--- config.mk ---
export PLATFORM = ihp-sg13g2
export DESIGN_NAME = reg_wb_queue
export DESIGN_NICKNAME = d
export VERILOG_FILES = /design/src/rtl/reg_wb_queue.sv
export SDC_FILE = /design/constraint.sdc
export NUM_CORES = 1
export LEC_CHECK = 0
export BUFFER_PORTS_ARGS = -buffer_cell sg13g2_buf_2
export CORE_AREA = 20 20 273 276
export CTS_CLUSTER_SIZE = 6
export DETAILED_ROUTE_END_ITERATION = 12
export DIE_AREA = 0 0 293 296
export GPL_ROUTABILITY_DRIVEN = 0
export PLACE_DENSITY_LB_ADDON = 0.15
export SLEW_MARGIN = 15
export SYNTH_ARGS = -nofsm -noshare
export SYNTH_HDL_FRONTEND = slang
export SYNTH_SLANG_ARGS = --single-unit
--- constraint.sdc ---
create_clock -name clk -period 3.1 [get_ports clk]
set_input_delay 0.465 -clock clk [delete_from_list [all_inputs] [get_ports clk]]
set_output_delay 0.465 -clock clk [all_outputs]
set_load 0.02 [all_outputs]
--- src/rtl/reg_wb_queue.sv ---
// Writeback queue in front of register file port C: buffers results, drains one per
// cycle when port A is idle, and offers a two-port bypass of still-queued results.
module reg_wb_queue #(
    parameter int DEPTH  = 4,
    parameter int ADDR_W = 7,
    parameter int DATA_W = 64
) (
    input  logic                     clk,
    input  logic                     reset_n,
    input  logic                     wb_valid,
    input  logic [ADDR_W-1:0]        wb_addr,
    input  logic [DATA_W-1:0]        wb_data,
    output logic                     wb_ready,
    input  logic                     rd_a_busy,
    output logic [ADDR_W-1:0]        addr_c,
    output logic [DATA_W-1:0]        regport_c,
    output logic                     write_regc,
    input  logic [ADDR_W-1:0]        byp_addr_a,
    input  logic [ADDR_W-1:0]        byp_addr_b,
    output logic                     byp_hit_a,
    output logic                     byp_hit_b,
    output logic [DATA_W-1:0]        byp_data_a,
    output logic [DATA_W-1:0]        byp_data_b,
    output logic [$clog2(DEPTH):0]   count
);

    localparam int PTR_W = $clog2(DEPTH);
    localparam int CNT_W = PTR_W + 1;
    localparam logic [CNT_W-1:0] FULL_CNT = CNT_W'(DEPTH);

    logic [ADDR_W-1:0] addr_mem [DEPTH];
    logic [DATA_W-1:0] data_mem [DEPTH];
    logic [PTR_W-1:0]  wr_ptr;
    logic [PTR_W-1:0]  rd_ptr;
    logic [CNT_W-1:0]  cnt_q;
    logic [PTR_W-1:0]  byp_idx;
    logic              push;
    logic              pop;
    logic              not_empty;

    // Ready deliberately ignores a same-cycle pop so rd_a_busy never reaches wb_ready.
    assign not_empty  = (cnt_q != '0);
    assign wb_ready   = reset_n && (cnt_q != FULL_CNT);
    assign write_regc = not_empty && !rd_a_busy;
    assign push       = wb_valid && wb_ready;
    assign pop        = write_regc;
    assign count      = cnt_q;
    assign addr_c     = not_empty ? addr_mem[rd_ptr] : '0;
    assign regport_c  = not_empty ? data_mem[rd_ptr] : '0;

    always_ff @(posedge clk) begin
        if (!reset_n) begin
            wr_ptr <= '0;
            rd_ptr <= '0;
            cnt_q  <= '0;
        end else begin
            if (push) wr_ptr <= wr_ptr + PTR_W'(1);
            if (pop)  rd_ptr <= rd_ptr + PTR_W'(1);
            case ({push, pop})
                2'b10:   cnt_q <= cnt_q + CNT_W'(1);
                2'b01:   cnt_q <= cnt_q - CNT_W'(1);
                default: cnt_q <= cnt_q;
            endcase
        end
    end

    // Entry storage carries no reset; occupancy alone decides validity.
    always_ff @(posedge clk) begin
        if (push) begin
            addr_mem[wr_ptr] <= wb_addr;
            data_mem[wr_ptr] <= wb_data;
        end
    end

    // Walk entries oldest to youngest so the last match left standing is the youngest.
    always_comb begin
        byp_hit_a  = 1'b0;
        byp_hit_b  = 1'b0;
        byp_data_a = '0;
        byp_data_b = '0;
        byp_idx    = rd_ptr;
        for (int i = 0; i < DEPTH; i++) begin
            byp_idx = rd_ptr + PTR_W'(i);
            if (CNT_W'(i) < cnt_q) begin
                if (addr_mem[byp_idx] == byp_addr_a) begin
                    byp_hit_a  = 1'b1;
                    byp_data_a = data_mem[byp_idx];
                end
                if (addr_mem[byp_idx] == byp_addr_b) begin
                    byp_hit_b  = 1'b1;
                    byp_data_b = data_mem[byp_idx];
                end
            end
        end
    end

endmodule

==> results of run 1 <==
[metrics by stage]
step,util [%],hold WS (ns),power (W)
floorplan,-,0.319,0.00954
global placement,70.9,0.330,0.0102
detailed placement,70.9,0.336,0.0104
CTS,75.4,0.271,0.0144
global route,75.6,0.256,0.0149
finish,75.6,0.314,0.0145
[final cells by class]
type	count	area (um^2)	area share, %
Multi-Input combinational cell	1473	23700	48.9
Sequential cell	293	14400	29.7
Timing Repair Buffer	613	5380	11.1
Clock buffer	65	2750	5.69
Tie cell	293	2130	4.40
Inverter	13	72.6	0.150
Clock inverter	1	5.44	0.0113
[sequential cells by signal, indices dropped and copies added, names as in the netlist, named ones only]
name      count
data_mem    256
addr_mem     28
count         3
rd_ptr        2
wr_ptr        2
[cells in the final DEF (no fill, tap or decap), types with 3 or more instances in the layout]
master	n
a21o_1	8
a21oi_1	16
a221oi_1	134
a22oi_1	5
and2_1	4
buf_1	229
buf_16	56
buf_2	356
buf_4	19
buf_8	18
dfrbpq_1	291
inv_1	13
mux2_1	548
mux4_1	145
nand2_1	75
nand2b_1	15
nand3_1	15
nand4_1	9
nor2_1	132
nor2b_1	25
nor2b_2	46
nor3_1	53
nor3_2	10
nor4_2	4
o21ai_1	143
or2_1	10
or3_1	3
tiehi	293
xnor2_1	53
xor2_1	11
[metal layers]
| layer | share of wire (%) | track usage (%) |
|---|---|---|
| Metal3 | 42 | 21.1 |
| Metal2 | 51 | 36.0 |
| Metal5 | 0.22 | 0 |
| Metal4 | 7.0 | 1.00 |
[kinds of logic (layout without fill, tap and decap cells)]
family,count (synthesis),in the layout,synth area share (%)
flip-flops,293,293,35.0
other,1,293,0.0177
AND/OR/NAND/NOR,405,405,8.70
buffers and inverters,252,692,7.57
AO/OA/AOI/OAI,309,309,8.72
multiplexers,695,695,37.8
XOR/XNOR,64,64,2.26
[cells in the mapped netlist (2+ instances only)]
library cell / n
mux2_2: 2
buf_1: 74
and2_1: 5
buf_4: 13
buf_2: 106
nor2b_1: 25
a22oi_1: 5
nor2b_2: 46
nor3_2: 5
or2_1: 10
xor2_1: 11
mux4_1: 145
nor2_1: 132
nand2_1: 75
xnor2_1: 53
nor3_1: 58
nand3_1: 15
nand2b_1: 16
a21oi_1: 17
a21o_1: 9
buf_16: 12
a221oi_1: 134
or3_1: 3
mux2_1: 548
dfrbpq_1: 293
inv_1: 12
o21ai_1: 143
nand4_1: 9
nor4_2: 3
buf_8: 34
[path summary, 6_finish.rpt]
kind	slack [ns]	startpoint	cells past startpoint	endpoint
max	0.07	register	8	byp_data_b[23]
min	0.31	reset_n	3	count[2]
max reg2reg	1.08	count[0]	9	data_mem[2][57]
min reg2reg	0.34	data_mem[2][52]	1	data_mem[2][52]
[critical path: stages, from the launching register on]
cell	delay [ns]
dfrbpq_2	0.29
buf_1	0.32
buf_1	0.34
buf_1	0.43
mux4_1	0.34
nor2b_2	0.10
a221oi_1	0.16
o21ai_1	0.13
buf_2	0.13
[repair_timing]
item | in CTS | in global routing
pin swaps | 2 | 7
endpoints found under the setup margin | 55 | 110
gates resized for setup | 12 | 33
setup buffers | 6 | 5
[report_power, final]
| part | internal [W] | switching (W) |
|---|---|---|
| Sequential | 0.00618 | 0.000601 |
| Combinational | 0.00210 | 0.00155 |
| Clock | 0.00281 | 0.00126 |
| Total | 0.0111 | 0.00341 |
==> impl_metrics.ini, run 1 <==
[status]
outcome = finished, final reports clean

[flow_run]
cap_viol_max_count = 0

[drt]
metal2_length_mm = 50.1
viasPerCell = 7.02
wl_per_cell_um = 35.6
drc = 0
wl_metal3_mm = 40.7
dr_wl_metal4_mm = 6.87
wl_mm = 97.9
first_pass_iters = 6
drtIter0Drc = 1630
ant_nets = 0
dr_total_vias = 19300

[synth]
synth_area_per_cell_um2 = 20.3
yosysTopAreaCellShare_pct = 35.0
synth-seq-area-share_pct = 35.0
synth.area.top_cells = dfrbpq_1 35%, mux2_1 24%, mux4_1 13%
postSynthCellCount = 2019
synth_largest_area_cell = dfrbpq_1
synthFlopType = dfrbpq_1
synth_seq_cells = 293
synth_warnings = 1
syn-cell-area_mm2 = 0.0411
synth_cell_types = 36

[floorplan]
die_height_um = 296
core_mm2 = 0.0639
ios = 295
dieArea_mm2 = 0.0867
rows = 67
num_tap_cells = 0
start_util_pct = 64.2
die_x_um = 293

[place]
dp.cells = 2674
place_ws_ns = 0.260
placed_cell_area_mm2 = 0.0453
dp_hpwl_mm = 77.0
numPortBuffers = 294

[finish]
nFillCells = 2633
design_area_mm2 = 0.0483
final_cell_count_no_fill = 2751
drive_gt1_share_pct = 18.9
area_growth_pct = 17.8
diodes = 0
fin_nets = 2834

[pwr]
ir_drop_v = 0.0124
power.density_mw_per_mm2 = 300
p_leak_nw = 1340

[timing]
hold_violations = 0
setup_ws_ns = 0.0736
worstMarginPinSlew_ns = 0.434
drv_slew = 0
finalSetupTns_ns = 0
timing.fmax_mhz = 330
finalCritPeriodShare_pct = 97.6
drv_fanout = 0
relSlewSlack_pct = 82.7
period_minus_slack_ns = 3.03
finClkSkew_ns = 0.0141
final-setup-viol-count = 0
rsz0062_at_grt = true

[global_routing]
grt_pass1_vias = 19100
antenna_found_initial = 0
grt_pass1_wl_mm = 145
grt_use_total_pct = 14.1
grt_max_degree = 9
overflow = 0

[cts]
cts_made_buffers = 58
cts_root_buf = buf_8
path_clk_slew_ns = 0.02
max-clock-path-buffers = 3
clk_latency_ns = 0.33
ctsHoldBuffers = 0
cts_tree = done
clock_sinks = 293
htree_levels = 3

[worst_hold_path]
hold_class = input pin to register

[setup_path]
worstPathMaxFanout = 8
end_kind = output port
crit_type = register to output port
cp_data_arrival_time_ns = 2.56
cp-start-kind = register
crit_required_ns = 2.63
No activity file was read; power rests on OpenSTA's default activity.
==> run 2: changes to the inputs <==
- ABC_CLOCK_PERIOD_IN_PS: not set -> 3100
- MAX_ROUTING_LAYER: not set -> Metal4
==> impl_metrics.ini, run 2 (synthesis gave the netlist of run 1 again) <==
[status]
outcome = finished, final reports clean

[finish]
largest_register_ffs = 256
final_cell_count_no_fill = 2751
diodes = 0
top_register = data_mem
nFillCells = 2629
fin_nets = 2834
area_growth_pct = 17.8
design_area_mm2 = 0.0483
final_common_cell = mux2_1
drive_gt1_share_pct = 18.9
final_cell_mix = 548 x mux2_1, 357 x buf_2, 293 x tiehi

[drt]
viasPerCell = 7.04
wl_per_cell_um = 35.6
ant_nets = 0
wl_mm = 98.0
dr_total_vias = 19400
first_pass_iters = 5
drtIter0Drc = 1691
drc = 0

[place]
place_ws_ns = 0.260
placed_cell_area_mm2 = 0.0453
dp.cells = 2674
numPortBuffers = 294
dp_hpwl_mm = 77.0

[flow_run]
cap_viol_max_count = 0

[cts]
cts_root_buf = buf_8
path_clk_slew_ns = 0.02
cts_made_buffers = 58
ctsHoldBuffers = 0
htree_levels = 3
max-clock-path-buffers = 3
cts_tree = done
clock_sinks = 293
clk_latency_ns = 0.33

[global_routing]
antenna_found_initial = 0
grt_use_total_pct = 19.5
grt_pass1_wl_mm = 146
grt_max_degree = 9
grt_pass1_vias = 19200
overflow = 0

[pwr]
ir_drop_v = 0.0123
p_leak_nw = 1340
power.density_mw_per_mm2 = 300

[timing]
holdWs_ns = 0.313
final-setup-viol-count = 0
setup_ws_ns = 0.0466
timing.fmax_mhz = 328
relSlewSlack_pct = 82.6
drv_fanout = 0
rsz0062_at_grt = true
hold_violations = 0
finalCritPeriodShare_pct = 98.5
worstMarginPinSlew_ns = 0.437
drv_slew = 0
period_minus_slack_ns = 3.05
finClkSkew_ns = 0.0132

[floorplan]
ios = 295
num_tap_cells = 0
core_mm2 = 0.0639
die_x_um = 293
die_height_um = 296
dieArea_mm2 = 0.0867
start_util_pct = 64.2
rows = 67

[setup_path]
end_kind = output port
crit_buf_inv = 4
crit_top_cell = buf_1
crit_type = register to output port
crit_required_ns = 2.63
worstPathMaxFanout = 8
slowest_stage = buf_1
worstPathCellList = buf_1, buf_1, buf_1, mux4_1, nor2b_2, a221oi_1, o21ai_1, buf_2
max_stage_delay_ns = 0.43
crit_family = buffers and inverters
cp-start-kind = register
cp_data_arrival_time_ns = 2.59

[worst_hold_path]
hold_class = input pin to register
-- run 2: cell types whose count changed in the layout (fill, tap and decap cells not counted) --
cell and delta:
and2_1 +1, buf_2 +1, and2_2 -1, buf_1 -1
-- run 2: power breakdown --
group | switching, W | internal, W
Combinational | 0.00155 | 0.00210
Sequential | 0.000602 | 0.00618
Clock | 0.00126 | 0.00281
Total | 0.00341 | 0.0111
-- run 2: what timing repair did --
item / 4_1_cts / 5_1_grt
pin swaps: 2 / 6
gates resized for setup: 12 / 33
endpoints found under the setup margin: 55 / 110
setup buffers: 6 / 5
-- run 2: routing by layer --
| layer | vias to the layer above | global-route usage [%] | routed length (um) | part of all wire (%) |
|---|---|---|---|---|
| Metal5 | - | - | 0 | 0 |
| Metal4 | 0 | 0.993 | 7040 | 7.2 |
| Metal3 | 1050 | 21.1 | 41000 | 42 |
| Metal2 | 9154 | 36.0 | 50000 | 51 |
| Metal1 | 9152 | - | - | - |
-- run 2: path summary, 6_finish.rpt --
| check | from | endpoint | slack [ns] | cells past startpoint |
|---|---|---|---|---|
| worst max register to register | count[0] | data_mem[2][28] | 1.13 | 9 |
| worst max-delay path | register | byp_data_b[23] | 0.05 | 8 |
| worst min-delay path | reset_n | count[2] | 0.31 | 3 |
| worst min register to register | data_mem[2][16] | data_mem[2][16] | 0.34 | 1 |
-- run 2: per-stage QoR --
step	TNS [ns]	utilization [%]	total power, W
floorplan	0	-	0.00954
global placement	0	70.9	0.0102
detailed placement	0	70.9	0.0104
CTS	0	75.4	0.0144
global route	-0.682	75.6	0.0149
finish	0	75.6	0.0145
-- run 2: layout make-up --
type | instances | area [um^2] | share of cell area (%)
Timing Repair Buffer | 613 | 5380 | 11.1
Tie cell | 293 | 2130 | 4.40
Inverter | 13 | 72.6 | 0.150
Clock buffer | 65 | 2750 | 5.69
Sequential cell | 293 | 14400 | 29.7
Multi-Input combinational cell | 1473 | 23600 | 48.9
Clock inverter | 1 | 5.44 | 0.0113
-- run 2: worst register-to-register path, stage delays in order (launching register included) --
cell and delay [ns]:
dfrbpq_1 0.19, buf_1 0.16, nor2_1 0.07, a21oi_1 0.10, nand2_1 0.22, inv_1 0.09
nand3_1 0.32, buf_2 0.23, buf_1 0.26, mux2_1 0.20
==> run 3: changes to the inputs <==
- SETUP_SLACK_MARGIN: not set -> 0.05
==> impl_metrics.ini, run 3 (synthesis gave the netlist of run 1 again) <==
[status]
outcome = finished, final reports clean

[timing]
final-setup-viol-count = 0
finClkSkew_ns = 0.0133
finalCritPeriodShare_pct = 96.9
rsz0062_at_grt = true
timing.fmax_mhz = 333
relSlewSlack_pct = 83.6
period_minus_slack_ns = 3.00
setup_ws_ns = 0.0964
drv_slew = 0
hold_violations = 0
finalSetupTns_ns = 0
worstMarginPinSlew_ns = 0.412
drv_fanout = 0

[floorplan]
start_util_pct = 64.2
dieArea_mm2 = 0.0867
ios = 295
die_height_um = 296
die_x_um = 293
rows = 67
num_tap_cells = 0
core_mm2 = 0.0639

[drt]
viasPerCell = 7.03
wl_mm = 98.2
dr_total_vias = 19400
drc = 0
drtIter0Drc = 1806
first_pass_iters = 5
wl_per_cell_um = 35.5
ant_nets = 0

[setup_path]
crit_type = register to output port
reg2reg_from = count[1]
end_kind = output port
worstPathMaxFanout = 6
crit_family = buffers and inverters
rrSetupSlack_ns = 1.10
cp_data_arrival_time_ns = 2.54
r2r_end = data_mem[2][28]
crit_buf_inv = 15
r2r_cells = 9
crit_top_cell = buf_1
slowest_stage = dfrbpq_2
max_stage_delay_ns = 0.23
crit_required_ns = 2.63
cp-start-kind = register
worstPathCellList = buf_8, buf_4, mux2_2, mux2_1, xor2_1, nor4_2, buf_1, buf_1, buf_1, buf_1, buf_1, buf_1, buf_1, buf_1, buf_1, buf_1, buf_1, buf_1, a22oi_1, a21oi_2, buf_8

[finish]
post-route-util_pct = 75.9
final_cell_mix = 548 x mux2_1, 362 x buf_2, 293 x tiehi
fin_nets = 2846
area_growth_pct = 18.3
design_area_mm2 = 0.0486
multi_input_area_mm2 = 0.0237
drive_gt1_share_pct = 19.5
largest_register_ffs = 256
diodes = 0
final_common_cell = mux2_1
nFillCells = 2594
top_register = data_mem
seq_area_mm2 = 0.0144

[worst_hold_path]
hold_class = input pin to register
holdPathStages = 3
min_to = count[2]
hp-start = reset_n

[cts]
clock_sinks = 293
path_clk_slew_ns = 0.02
clk_latency_ns = 0.33
cts_tree = done
htree_levels = 3
cts_made_buffers = 58
cts_root_buf = buf_8
max-clock-path-buffers = 3
ctsHoldBuffers = 0

[pwr]
p_leak_nw = 1330
power.density_mw_per_mm2 = 299
ir_drop_v = 0.0121

[flow_run]
cap_viol_max_count = 0

[place]
dp_hpwl_mm = 77.0
numPortBuffers = 294
place_ws_ns = 0.260
placed_cell_area_mm2 = 0.0453

[global_routing]
antenna_found_initial = 0
grt_pass1_wl_mm = 146
grt_use_total_pct = 19.6
overflow = 0
grt_pass1_vias = 19300
grt_max_degree = 9
## run 3: per-stage QoR
| stage | power [W] | hold slack [ns] | cells |
|---|---|---|---|
| floorplan | 0.00954 | 0.319 | 2311 |
| global placement | 0.0102 | 0.330 | 2674 |
| detailed placement | 0.0104 | 0.336 | 2674 |
| CTS | 0.0144 | 0.271 | 2760 |
| global route | 0.0150 | 0.257 | 2763 |
| finish | 0.0145 | 0.311 | 2763 |
## run 3: cell type report
cell class | count | share of cell area (%)
multi-input combinational | 1473 | 48.7
sequential | 293 | 29.6
timing repair buffer | 625 | 11.5
clock buffer | 65 | 5.67
tie | 293 | 4.38
inverter | 13 | 0.149
clock inverter | 1 | 0.0112
## run 3: metal layers
| layer | part of all wire, % | routed length, um | GRT usage, % |
|---|---|---|---|
| Metal3 | 42 | 41100 | 21.2 |
| Metal5 | 0 | 0 | - |
| Metal4 | 8.0 | 7840 | 1.06 |
| Metal2 | 50 | 49300 | 36.2 |
## run 3: worst min-delay path: stages
cell,delay [ns]
buf_2,0.06
o21ai_1,0.04
a221oi_1,0.04
## run 3: worst max-delay path by stage
stage                          from              to  slack, ns  depth (start not counted)
after CTS                 rd_ptr[0]  byp_data_a[35]       0.04                         13
after global routing      rd_ptr[0]  byp_data_a[63]      -0.03                         21
after detailed placement   register  byp_data_b[30]       0.26                          9
after global placement    rd_ptr[1]  byp_data_b[30]       0.33                         11
final                     rd_ptr[0]  byp_data_a[63]        0.1                         21
after floorplan           rd_ptr[0]  byp_data_a[36]       0.97                         11
## run 3: repair_timing
action | CTS | global route
setup buffers | 20 | 3
setup endpoints to repair | 82 | 122
gates resized for setup | 20 | 56
pin swaps | 4 | 5
endpoints found under the hold margin | 0 | 0
## run 3: report_power, final
group          switching [W]  internal [W]
Combinational        0.00155       0.00211
Sequential          0.000601       0.00618
Clock                0.00126       0.00281
Total                0.00341        0.0111
